--- src/rtl/gray_pkg.sv ---
// Shared Gray-code helpers and width limits for the parametrised Gray counter.
package gray_pkg;

  localparam int unsigned MAX_WIDTH = 16;

  // Binary to Gray: each Gray bit is the XOR of adjacent binary bits.
  function automatic logic [MAX_WIDTH-1:0] bin2gray(input logic [MAX_WIDTH-1:0] b);
    return b ^ (b >> 1);
  endfunction

  // Gray to binary: prefix XOR from the MSB downwards (zero-extended inputs are safe).
  function automatic logic [MAX_WIDTH-1:0] gray2bin(input logic [MAX_WIDTH-1:0] g);
    logic [MAX_WIDTH-1:0] b;
    b[MAX_WIDTH-1] = g[MAX_WIDTH-1];
    for (int i = MAX_WIDTH - 2; i >= 0; i--) begin
      b[i] = b[i+1] ^ g[i];
    end
    return b;
  endfunction

endpackage

--- src/rtl/gray_next_logic.sv ---
// Next-state logic for the Gray counter: load / up / down step with wrap or saturate.
//   cnt        current binary count
//   up_down    direction (1 = up)
//   enable     step request
//   load       parallel-load request (wins over enable)
//   load_value binary value to load
//   cnt_next   next binary count
//   term_next  terminal event (wrap or blocked saturation step) on this step
module gray_next_logic
  import gray_pkg::*;
#(
  parameter int unsigned WIDTH    = 5,
  parameter bit          SATURATE = 1'b0
) (
  input  logic [WIDTH-1:0] cnt,
  input  logic             up_down,
  input  logic             enable,
  input  logic             load,
  input  logic [WIDTH-1:0] load_value,
  output logic [WIDTH-1:0] cnt_next,
  output logic             term_next
);

  localparam logic [WIDTH-1:0] MAX_VAL = '1;

  // Step selection; at either end of range the step is terminal and either wraps or holds.
  always_comb begin
    cnt_next  = cnt;
    term_next = 1'b0;
    if (load) begin
      cnt_next = load_value;
    end else if (enable) begin
      if (up_down) begin
        if (cnt == MAX_VAL) begin
          term_next = 1'b1;
          if (!SATURATE) cnt_next = '0;
        end else begin
          cnt_next = cnt + WIDTH'(1);
        end
      end else begin
        if (cnt == '0) begin
          term_next = 1'b1;
          if (!SATURATE) cnt_next = MAX_VAL;
        end else begin
          cnt_next = cnt - WIDTH'(1);
        end
      end
    end
  end

endmodule

--- src/rtl/gray_counter_param.sv ---
// Parametrised up/down Gray counter with parallel load, wrap/saturate mode,
// registered binary mirror and terminal-event pulse.
//   clk        rising-edge clock
//   reset      synchronous active-high reset
//   enable     count-step request
//   up_down    direction (1 = up), sampled with the step
//   load       synchronous parallel load
//   load_value binary value to load
//   gray_out   registered Gray count
//   bin_out    registered binary count
//   at_limit   combinational: count at end of range for the live direction
//   term_pulse registered one-cycle pulse per wrap or blocked saturation step
module gray_counter_param
  import gray_pkg::*;
#(
  parameter int unsigned WIDTH       = 5,
  parameter bit          SATURATE    = 1'b0,
  parameter int unsigned RESET_VALUE = 0
) (
  input  logic             clk,
  input  logic             reset,
  input  logic             enable,
  input  logic             up_down,
  input  logic             load,
  input  logic [WIDTH-1:0] load_value,
  output logic [WIDTH-1:0] gray_out,
  output logic [WIDTH-1:0] bin_out,
  output logic             at_limit,
  output logic             term_pulse
);

  localparam logic [WIDTH-1:0] MAX_VAL  = '1;
  localparam logic [WIDTH-1:0] RST_BIN  = WIDTH'(RESET_VALUE);
  localparam logic [WIDTH-1:0] RST_GRAY = WIDTH'(bin2gray(MAX_WIDTH'(RESET_VALUE)));

  // Elaboration-time parameter checks.
  if (WIDTH < 2 || WIDTH > MAX_WIDTH) begin : g_bad_width
    $error("gray_counter_param: WIDTH must be in 2..16");
  end
  if (RESET_VALUE >= (32'd1 << WIDTH)) begin : g_bad_reset_value
    $error("gray_counter_param: RESET_VALUE out of range for WIDTH");
  end

  logic [WIDTH-1:0] cnt;
  logic [WIDTH-1:0] gray_r;
  logic             term_r;
  logic [WIDTH-1:0] cnt_next;
  logic             term_next;

  gray_next_logic #(
    .WIDTH    (WIDTH),
    .SATURATE (SATURATE)
  ) u_next (
    .cnt        (cnt),
    .up_down    (up_down),
    .enable     (enable),
    .load       (load),
    .load_value (load_value),
    .cnt_next   (cnt_next),
    .term_next  (term_next)
  );

  // Binary and Gray registers update on the same edge so they are never skewed.
  always_ff @(posedge clk) begin
    if (reset) begin
      cnt    <= RST_BIN;
      gray_r <= RST_GRAY;
      term_r <= 1'b0;
    end else begin
      cnt    <= cnt_next;
      gray_r <= WIDTH'(bin2gray(MAX_WIDTH'(cnt_next)));
      term_r <= term_next;
    end
  end

  assign bin_out    = cnt;
  assign gray_out   = gray_r;
  assign term_pulse = term_r;
  assign at_limit   = up_down ? (cnt == MAX_VAL) : (cnt == '0);

endmodule

--- config.mk ---
export PLATFORM = ihp-sg13g2
export DESIGN_NAME = gray_counter_param
export DESIGN_NICKNAME = d
export VERILOG_FILES = /design/src/rtl/gray_pkg.sv /design/src/rtl/gray_next_logic.sv /design/src/rtl/gray_counter_param.sv
export SDC_FILE = /design/constraint.sdc
export NUM_CORES = 1
export LEC_CHECK = 0
export BUFFER_PORTS_ARGS = -buffer_cell sg13g2_buf_4
export CORE_AREA = 35 35 98 101
export DETAILED_ROUTE_END_ITERATION = 8
export DIE_AREA = 0 0 133 136
export GPL_TIMING_DRIVEN = 0
export HOLD_SLACK_MARGIN = 0.03
export PLACE_DENSITY = 0.58
export SLEW_MARGIN = 25
export SYNTH_ARGS = -nofsm -noshare
export SYNTH_HDL_FRONTEND = slang
export SYNTH_HIERARCHICAL = 1
export SYNTH_SLANG_ARGS = --single-unit
--- constraint.sdc ---
create_clock -name clk -period 1.25 [get_ports clk]
set_input_delay 0.0625 -clock clk [delete_from_list [all_inputs] [get_ports clk]]
set_output_delay 0.0625 -clock clk [all_outputs]
set_load 0.03 [all_outputs]
======== Word-level counts from Yosys, hierarchy flattened ========
Index checks and enable logic that the tools add are counted.
storage, ports and cells
  register bits after elaboration ......... 11
  bits of input ports ..................... 10
cells by class
  add/subtract/negate cells ............... 2
  equal/unequal tests ..................... 1
  mux-type cells .......................... 9
  bitwise operators ....................... 2
  reductions and logical operators ........ 2
operator list
  cell                                                                 number
  5-bit 2-to-1 mux                                                     5
  5-bit by 1-bit adder with 5-bit output (second input constant)       1
  5-bit == test (second input constant)                                1
  5-bit zero test                                                      1
  5-bit by 1-bit subtractor with 5-bit output (second input constant)  1
  5-bit by 4-bit bitwise XOR with 5-bit output                         1
  1-bit 2-to-1 mux                                                     4
  3-bit OR reduction                                                   1
  1-bit NOT                                                            1

======== Logic depth before layout (Yosys ltp) ========
Gate-level depths: netlist (run 1).
  depth after elaboration ................. 6
  depth in mapped cells ................... 6

======== By module ========
Netlist (run 1), hierarchy kept.
modules (own cells, without submodules)
  module              times used  cells an instance  area an instance (µm²)
  gray_counter_param  1           33                 718.5
  gray_next_logic     1           33                 357.4

======== Worst setup path after synthesis (run 1) ========
OpenSTA, ideal clock, no wires.
  kind .................................... register to register
  start point ............................. register cnt[0] (netlist: bin_out[0])
  end point ............................... register gray_r[1] (netlist: gray_out[1])
  library setup time ...................... 0.120 ns
  arrival ................................. 1.050 ns
  data required time ...................... 1.130 ns
  path slack .............................. 0.080 ns
  stages on the path, launching flop included .. 7
  cells stage by stage .................... dfrbpq_1 > and3_1 > o21ai_1 > xor2_1 > o21ai_1 > xnor2_1 > nor2_1
on the way
  cells in the longest elaborated chain, start to end .. 6
  elaborated cells between the ends (all ways) .. 10
  classes of those cells .................. add/sub (2); eq/ne (1); mux (5); bitwise (1); reduce/logical (1)
RTL lines
  what                                                                 line                                          text
  from (decl)                                                          gray_counter_param.sv:44                      logic [WIDTH-1:0] cnt;
  from (signal assigned)                                               gray_counter_param.sv:70                      cnt <= cnt_next;
  5-bit by 1-bit subtractor with 5-bit output (tied with other cells)  gray_next_logic.sv:45                         cnt_next = cnt - WIDTH'(1);
  5-bit 2-to-1 mux (on tied branches)                                  gray_next_logic.sv:41, gray_next_logic.sv:34
  5-bit 2-to-1 mux *                                                   gray_next_logic.sv:33                         if (up_down) begin
  5-bit 2-to-1 mux *                                                   gray_next_logic.sv:32                         end else if (enable) begin
  5-bit 2-to-1 mux *                                                   gray_next_logic.sv:30                         if (load) begin
  via cnt_next[2]                                                      gray_counter_param.sv:47                      logic [WIDTH-1:0] cnt_next;
  5-bit by 4-bit bitwise XOR with 5-bit output *                       gray_pkg.sv:8                                 return b ^ (b >> 1);
  to (signal assigned)                                                 gray_counter_param.sv:71                      gray_r <= WIDTH'(bin2gray(MAX_WIDTH'(cnt_next)));
  to (decl)                                                            gray_counter_param.sv:45                      logic [WIDTH-1:0] gray_r;
Mark *: on every way through the listed nets, which the timed path passes. The rest lies on a longest branch.
A chain may end at the register's enable or synchronous reset.

======== Final worst setup path (run 1) ========
Same ends and word-level chain as after synthesis.

==> results.json, run 1 <==
{
  "outcome": "finished clean",
  "antenna_found_initial": 0,
  "rr_startpoint": "bin_out[0]$_SDFF_PP0_",
  "grt_pass1_vias": 519,
  "num_io_pins": 22,
  "fanout_violations": 0,
  "grt_busiest_layer": "Metal2",
  "finalMaxSlewViolations": 0,
  "syn_to_final_growth_pct": 39.5,
  "start_util_pct": 28.3,
  "fmax_ghz": 0.851,
  "grt_max_degree": 9,
  "cts.clk_slew.worst_paths_ns": 0.06,
  "track_usage_pct": 1.86,
  "place_inst": 99,
  "cp.arrival_ns": 1.22,
  "cp-end-kind": "register",
  "dp_hpwl_mm": 2.05,
  "grt_util_metal4_pct": 0,
  "fin_cells": 103,
  "dr.pass1.iters": 3,
  "dp_slack_ns": -0.00948,
  "insertion_delay_ns": 0.16,
  "total_power_uw": 776,
  "final_util_pct": 39.5,
  "cts.sinks": 10,
  "p_leak_nw": 152,
  "grt_overflow_total": 0,
  "ys_warn_count": 4,
  "timing.hold.ws_ns": 0.0424,
  "reg2reg_slack_ns": 0.08,
  "rsz0062_at_grt": "false",
  "clkPwrFrac_pct": 14.2,
  "hold_viol_final": 0,
  "peakVddDrop_mv": 1.82,
  "place_area_sq_um": 1460,
  "crit-reg2reg-capture": "gray_out[1]$_SDFF_PP0_",
  "fin_skew_ns": 0.00526,
  "synth.avg_cell_area_sq_um": 16.3,
  "fin_crit_sh_pct": 94.0,
  "grt_use_metal3_pct": 3.42,
  "hold_depth": 2,
  "synth_cells": 66,
  "required_ns": 1.30,
  "hold_path.class": "primary input to register",
  "finalSetupTns_ns": 0,
  "power_frac_seq_pct": 62.0,
  "cts_tree": "done",
  "fillers": 249,
  "gp_congestion": 0.496,
  "cts-root-buf": "buf_2",
  "setup_ws_ns": 0.0756,
  "crit_fanout": 8,
  "nWellTaps": 0,
  "finish.net_count": 115,
  "die_y_microns": 136,
  "switching_share_pct": 22.0,
  "grt_pass1_wl_mm": 3.54,
  "critPathLaunchType": "register",
  "final_area_sq_um": 1500,
  "syn_area_sq_um": 1080,
  "first_iter_violations": 8,
  "die-area_sq_um": 18100,
  "hp-start": "reset",
  "drv_cap": 0,
  "vias": 492,
  "hold_end": "bin_out[4]$_SDFF_PP0_",
  "clockBufferDepth": 2,
  "wire_per_inst_microns": 23.0,
  "yosysSeqAreaShare_pct": 45.5,
  "via_per_inst": 4.78,
  "n_antenna_cell": 0,
  "period_needed_ns": 1.17,
  "placementRows": 16,
  "htreeDepth": 1,
  "ant_nets": 0,
  "core_sq_um": 3800,
  "mostFrequentLayoutCells": "buf_4 (20), dfrbpq_1 (10), tiehi (10)",
  "hold_buffers": 0,
  "tightest_slew_ns": 0.225,
  "p_sw_uw": 171,
  "drive_gt1_share_pct": 29.1,
  "numCtsBuffers": 3,
  "yosys_register_bits": 10,
  "routed_wl_mm": 2.37,
  "grt_util_metal2_pct": 4.08,
  "die-width_microns": 133,
  "p_int_uw": 605,
  "port_buffers": 20,
  "r2r_cells": 8,
  "drc": 0,
  "max_slew_margin_pct": 91.0,
  "final_common_cell": "buf_4",
  "crit_type": "register to register",
  "synth_cell_type_count": 22,
  "comb_power_share_pct": 23.8,
  "power_density_nw_per_um2": 517,
  "setup_violations": 0
}
[worst max-delay path by stage]
stage | start | endpoint | slack [ns]
2_1_floorplan | bin_out[0]$_SDFF_PP0_ | gray_out[1]$_SDFF_PP0_ | 0.08
5_1_grt | bin_out[0]$_SDFF_PP0_ | gray_out[2]$_SDFF_PP0_ | 0.005
3_5_place_dp | bin_out[0]$_SDFF_PP0_ | gray_out[1]$_SDFF_PP0_ | -0.009
6_report | bin_out[0]$_SDFF_PP0_ | gray_out[1]$_SDFF_PP0_ | 0.08
3_3_place_gp | bin_out[0]$_SDFF_PP0_ | gray_out[1]$_SDFF_PP0_ | 0.07
4_1_cts | bin_out[0]$_SDFF_PP0_ | gray_out[1]$_SDFF_PP0_ | 0.01
[per-layer routing]
metal | wire length [microns] | share of wire [%]
Metal5 | 0 | 0
Metal4 | 0 | 0
Metal3 | 1150 | 48
Metal2 | 1220 | 52
[cells by family (layout without fill, tap and decap cells)]
group,Yosys count,count (layout),synth area share (%)
AOI/OAI and AO/OA,9,9,7.92
xor gates and xnor gates,9,9,12.1
buffers and inverters,4,32,2.70
DFF,10,10,45.5
muxes,1,1,1.69
other,1,10,0.675
and+or+nand+nor,32,32,29.3
[flip-flops by register name, indices dropped and copies added, names as in the netlist]
name        count
term_pulse      1
gray_out        4
bin_out         5
[cell type report]
cell class	instances	area, sq um	area share (%)
multi-input cells	51	550	36.6
flip-flops and latches	10	490	32.6
repair buffers	25	332	22.1
tie cells	10	72.6	4.84
clock buffers	3	27.2	1.81
plain buffers	3	23.6	1.57
inverters	1	5.44	0.363
[Yosys cell counts]
cell type | n | area share [%]
a22oi_1 | 2 | 2.0
dfrbpq_1 | 10 | 46
nand4_1 | 1 | 1.0
and3_1 | 1 | 1.2
nand2_1 | 6 | 4.0
and2_1 | 2 | 1.7
nand3_1 | 1 | 0.84
mux2_1 | 1 | 1.7
xor2_1 | 2 | 2.7
nor4_2 | 2 | 4.0
nor3_2 | 1 | 1.5
nor3_1 | 2 | 1.7
and4_1 | 1 | 1.3
o21ai_1 | 7 | 5.9
nor2b_1 | 7 | 5.9
xnor2_1 | 7 | 9.4
or4_1 | 1 | 1.3
buf_1 | 2 | 1.3
inv_1 | 1 | 0.51
buf_2 | 1 | 0.84
nor2_1 | 7 | 4.7
tiehi | 1 | 0.67
[power groups by stage]
stage	sequential (mW)	clock (mW)	combinational, mW
CTS	0.481	0.115	0.189
floorplan	0.517	0	0.0768
global route	0.482	0.123	0.204
finish	0.481	0.110	0.185
global placement	0.494	0	0.174
detailed placement	0.488	0	0.186
[critical path, stage by stage (launching register included)]
cell and delay [ns]:
dfrbpq_1 0.20, buf_2 0.14, and3_1 0.16, o21ai_1 0.09, xor2_1 0.11, o21ai_1 0.10
buf_2 0.12, xnor2_1 0.09, nor2_1 0.05
[timing repair]
item,in CTS,in global routing
setup buffers,1,0
pin swaps,1,0
gates resized for setup,0,2
endpoints found under the setup margin,2,4
Power figures use the tool's default switching activity.
==> run 2: changes to the inputs <==
--- a/config.mk
+++ b/config.mk
@@ -11,7 +11,7 @@
 export DIE_AREA = 0 0 133 136
 export GPL_TIMING_DRIVEN = 0
 export HOLD_SLACK_MARGIN = 0.03
-export PLACE_DENSITY = 0.58
+export PLACE_DENSITY = 0.6
 export SLEW_MARGIN = 25
 export SYNTH_ARGS = -nofsm -noshare
 export SYNTH_HDL_FRONTEND = slang
==> constraint.sdc (replaced) <==
create_clock -name clk -period 1.05 [get_ports clk]
set_input_delay 0.0525 -clock clk [delete_from_list [all_inputs] [get_ports clk]]
set_output_delay 0.0525 -clock clk [all_outputs]
set_load 0.03 [all_outputs]
==> run 2 against run 1 <==
Worst setup slack worse by 0.079 ns. Clock power grew 33%. Wire length rose by 14%. Largest cell class unchanged. Largest power group unchanged. First-iteration DRC count is 38% lower. Total power is 26% higher. Sequential share of layout area fell by 2.8 points. Highest routed layer is now Metal4. Critical endpoint unchanged. The run now ends with setup timing unresolved.
==> results.json, run 2 (synthesis gave the netlist of run 1 again) <==
{
  "outcome": "complete, but fails checks",
  "violations": "setup timing",
  "die-area_sq_um": 18100,
  "final_area_sq_um": 1660,
  "drv_cap": 0,
  "track_usage_pct": 2.14,
  "cts.sinks": 10,
  "p_int_uw": 760,
  "critPathLaunchType": "register",
  "grt_max_degree": 9,
  "routed_wl_mm": 2.70,
  "power_density_nw_per_um2": 589,
  "setup_violations": 1,
  "wire_per_inst_microns": 23.3,
  "numCtsBuffers": 3,
  "place_area_sq_um": 1470,
  "final_util_pct": 43.8,
  "p_sw_uw": 219,
  "grt_pass1_vias": 601,
  "path_buf_inv": 1,
  "wl_metal4_microns": 48,
  "final_common_cell": "buf_4",
  "hold_viol_final": 0,
  "syn_to_final_growth_pct": 54.6,
  "crit_fanout": 7,
  "cp-end-kind": "register",
  "clkPwrFrac_pct": 14.9,
  "die_y_microns": 136,
  "port_buffers": 20,
  "clockBufferDepth": 2,
  "total_power_uw": 979,
  "dp_hpwl_mm": 2.16,
  "grt_overflow_total": 0,
  "rsz0062_at_grt": "true",
  "antenna_found_initial": 0,
  "grt_pass1_wl_mm": 4.15,
  "max_stage_delay_ns": 0.23,
  "fanout_violations": 0,
  "first_iter_violations": 5,
  "cts_tree": "done",
  "fin_crit_sh_pct": 100,
  "crit_type": "register to register",
  "max_slew_margin_pct": 93.0,
  "fin_skew_ns": 0.00487,
  "cp_cell_sequence": "and3_1 -> o21ai_1 -> xor2_1 -> o21ai_1 -> buf_2 -> xnor2_1 -> nor2_1",
  "wl_metal2_mm": 1.45,
  "cts.clk_slew.worst_paths_ns": 0.06,
  "timing.hold.ws_ns": 0.176,
  "drive_gt1_share_pct": 32.8,
  "dr.pass1.iters": 4,
  "finish.net_count": 127,
  "vias": 569,
  "switching_share_pct": 22.4,
  "core_sq_um": 3800,
  "period_needed_ns": 1.05,
  "crit_top_cell": "o21ai_1",
  "cp.arrival_ns": 1.10,
  "power_frac_seq_pct": 59.0,
  "required_ns": 1.09,
  "cpMaxStageDelayCell": "dfrbpq_2",
  "setup_ws_ns": -0.00367,
  "ant_nets": 0,
  "insertion_delay_ns": 0.16,
  "hold_path.class": "primary input to register",
  "fmax_ghz": 0.949,
  "die-width_microns": 133,
  "via_per_inst": 4.91,
  "largest_register_ffs": 5,
  "finalMaxSlewViolations": 0,
  "placementRows": 16,
  "gp_congestion": 0.470,
  "start_util_pct": 28.3,
  "peakVddDrop_mv": 6.45,
  "num_io_pins": 22,
  "tightest_slew_ns": 0.174,
  "dp_slack_ns": -0.165,
  "drc": 0,
  "mostFrequentLayoutCells": "buf_4 (20), buf_1 (13), tiehi (10)",
  "wl_metal3_mm": 1.21,
  "n_antenna_cell": 0,
  "p_leak_nw": 143,
  "critPathTopFamily": "flip-flops",
  "htreeDepth": 1,
  "cts-root-buf": "buf_2",
  "nWellTaps": 0,
  "comb_power_share_pct": 26.1
}
[run 2: timing repair]
item | 4_1_cts | 5_1_grt
setup endpoints to repair | 8 | 9
resized for setup | 6 | 6
hold buffers | 1 | 0
setup buffers | 6 | 7
endpoints found under the hold margin | 2 | 0
gates cloned | 0 | 0
pin swaps | 6 | 10
[run 2: metrics by stage]
stage / TNS, ns / cells
floorplan: -0.00187 / 75
global placement: -0.0811 / 95
detailed placement: -0.796 / 99
CTS: -0.0113 / 110
global route: -0.243 / 116
finish: -0.00367 / 116
[run 2: layer usage]
layer / vias up / global-route usage [%] / share of wire (%)
Metal1: 321 / - / -
Metal2: 236 / 4.89 / 54
Metal3: 12 / 3.77 / 45
Metal4: 0 / 0 / 1.8
Metal5: - / 0 / 0
[run 2: cell type report]
class / count / area, sq um
multi-input combinational: 51 / 553
timing repair buffer: 37 / 477
tie: 10 / 72.6
sequential: 10 / 497
buffer: 3 / 23.6
inverter: 1 / 5.44
clock buffer: 4 / 34.5
fill: 248 / 2140
[run 2: worst register-to-register path: stages, from the launching register on]
cell      delay [ns]
dfrbpq_2        0.23
and3_1          0.15
o21ai_1         0.10
xor2_1          0.11
o21ai_1         0.10
buf_2           0.12
xnor2_1         0.09
nor2_1          0.04
[run 2: worst paths after layout]
path,start,end,slack [ns],cells after the start
max,bin_out[1]$_SDFF_PP0_,gray_out[1]$_SDFF_PP0_,-0.004,7
min,load,term_pulse$_SDFF_PP0_,0.18,4
max reg2reg,bin_out[1]$_SDFF_PP0_,gray_out[1]$_SDFF_PP0_,-0.004,7
min reg2reg,bin_out[3]$_SDFF_PP0_,term_pulse$_SDFF_PP0_,0.51,4
[run 2: power groups by stage]
stage               Combinational [mW]  Sequential, mW  Clock [mW]
floorplan                       0.0915           0.619           0
global placement                 0.209           0.590           0
detailed placement               0.223           0.583           0
CTS                              0.244           0.576       0.153
global route                     0.278           0.579       0.170
finish                           0.256           0.577       0.146
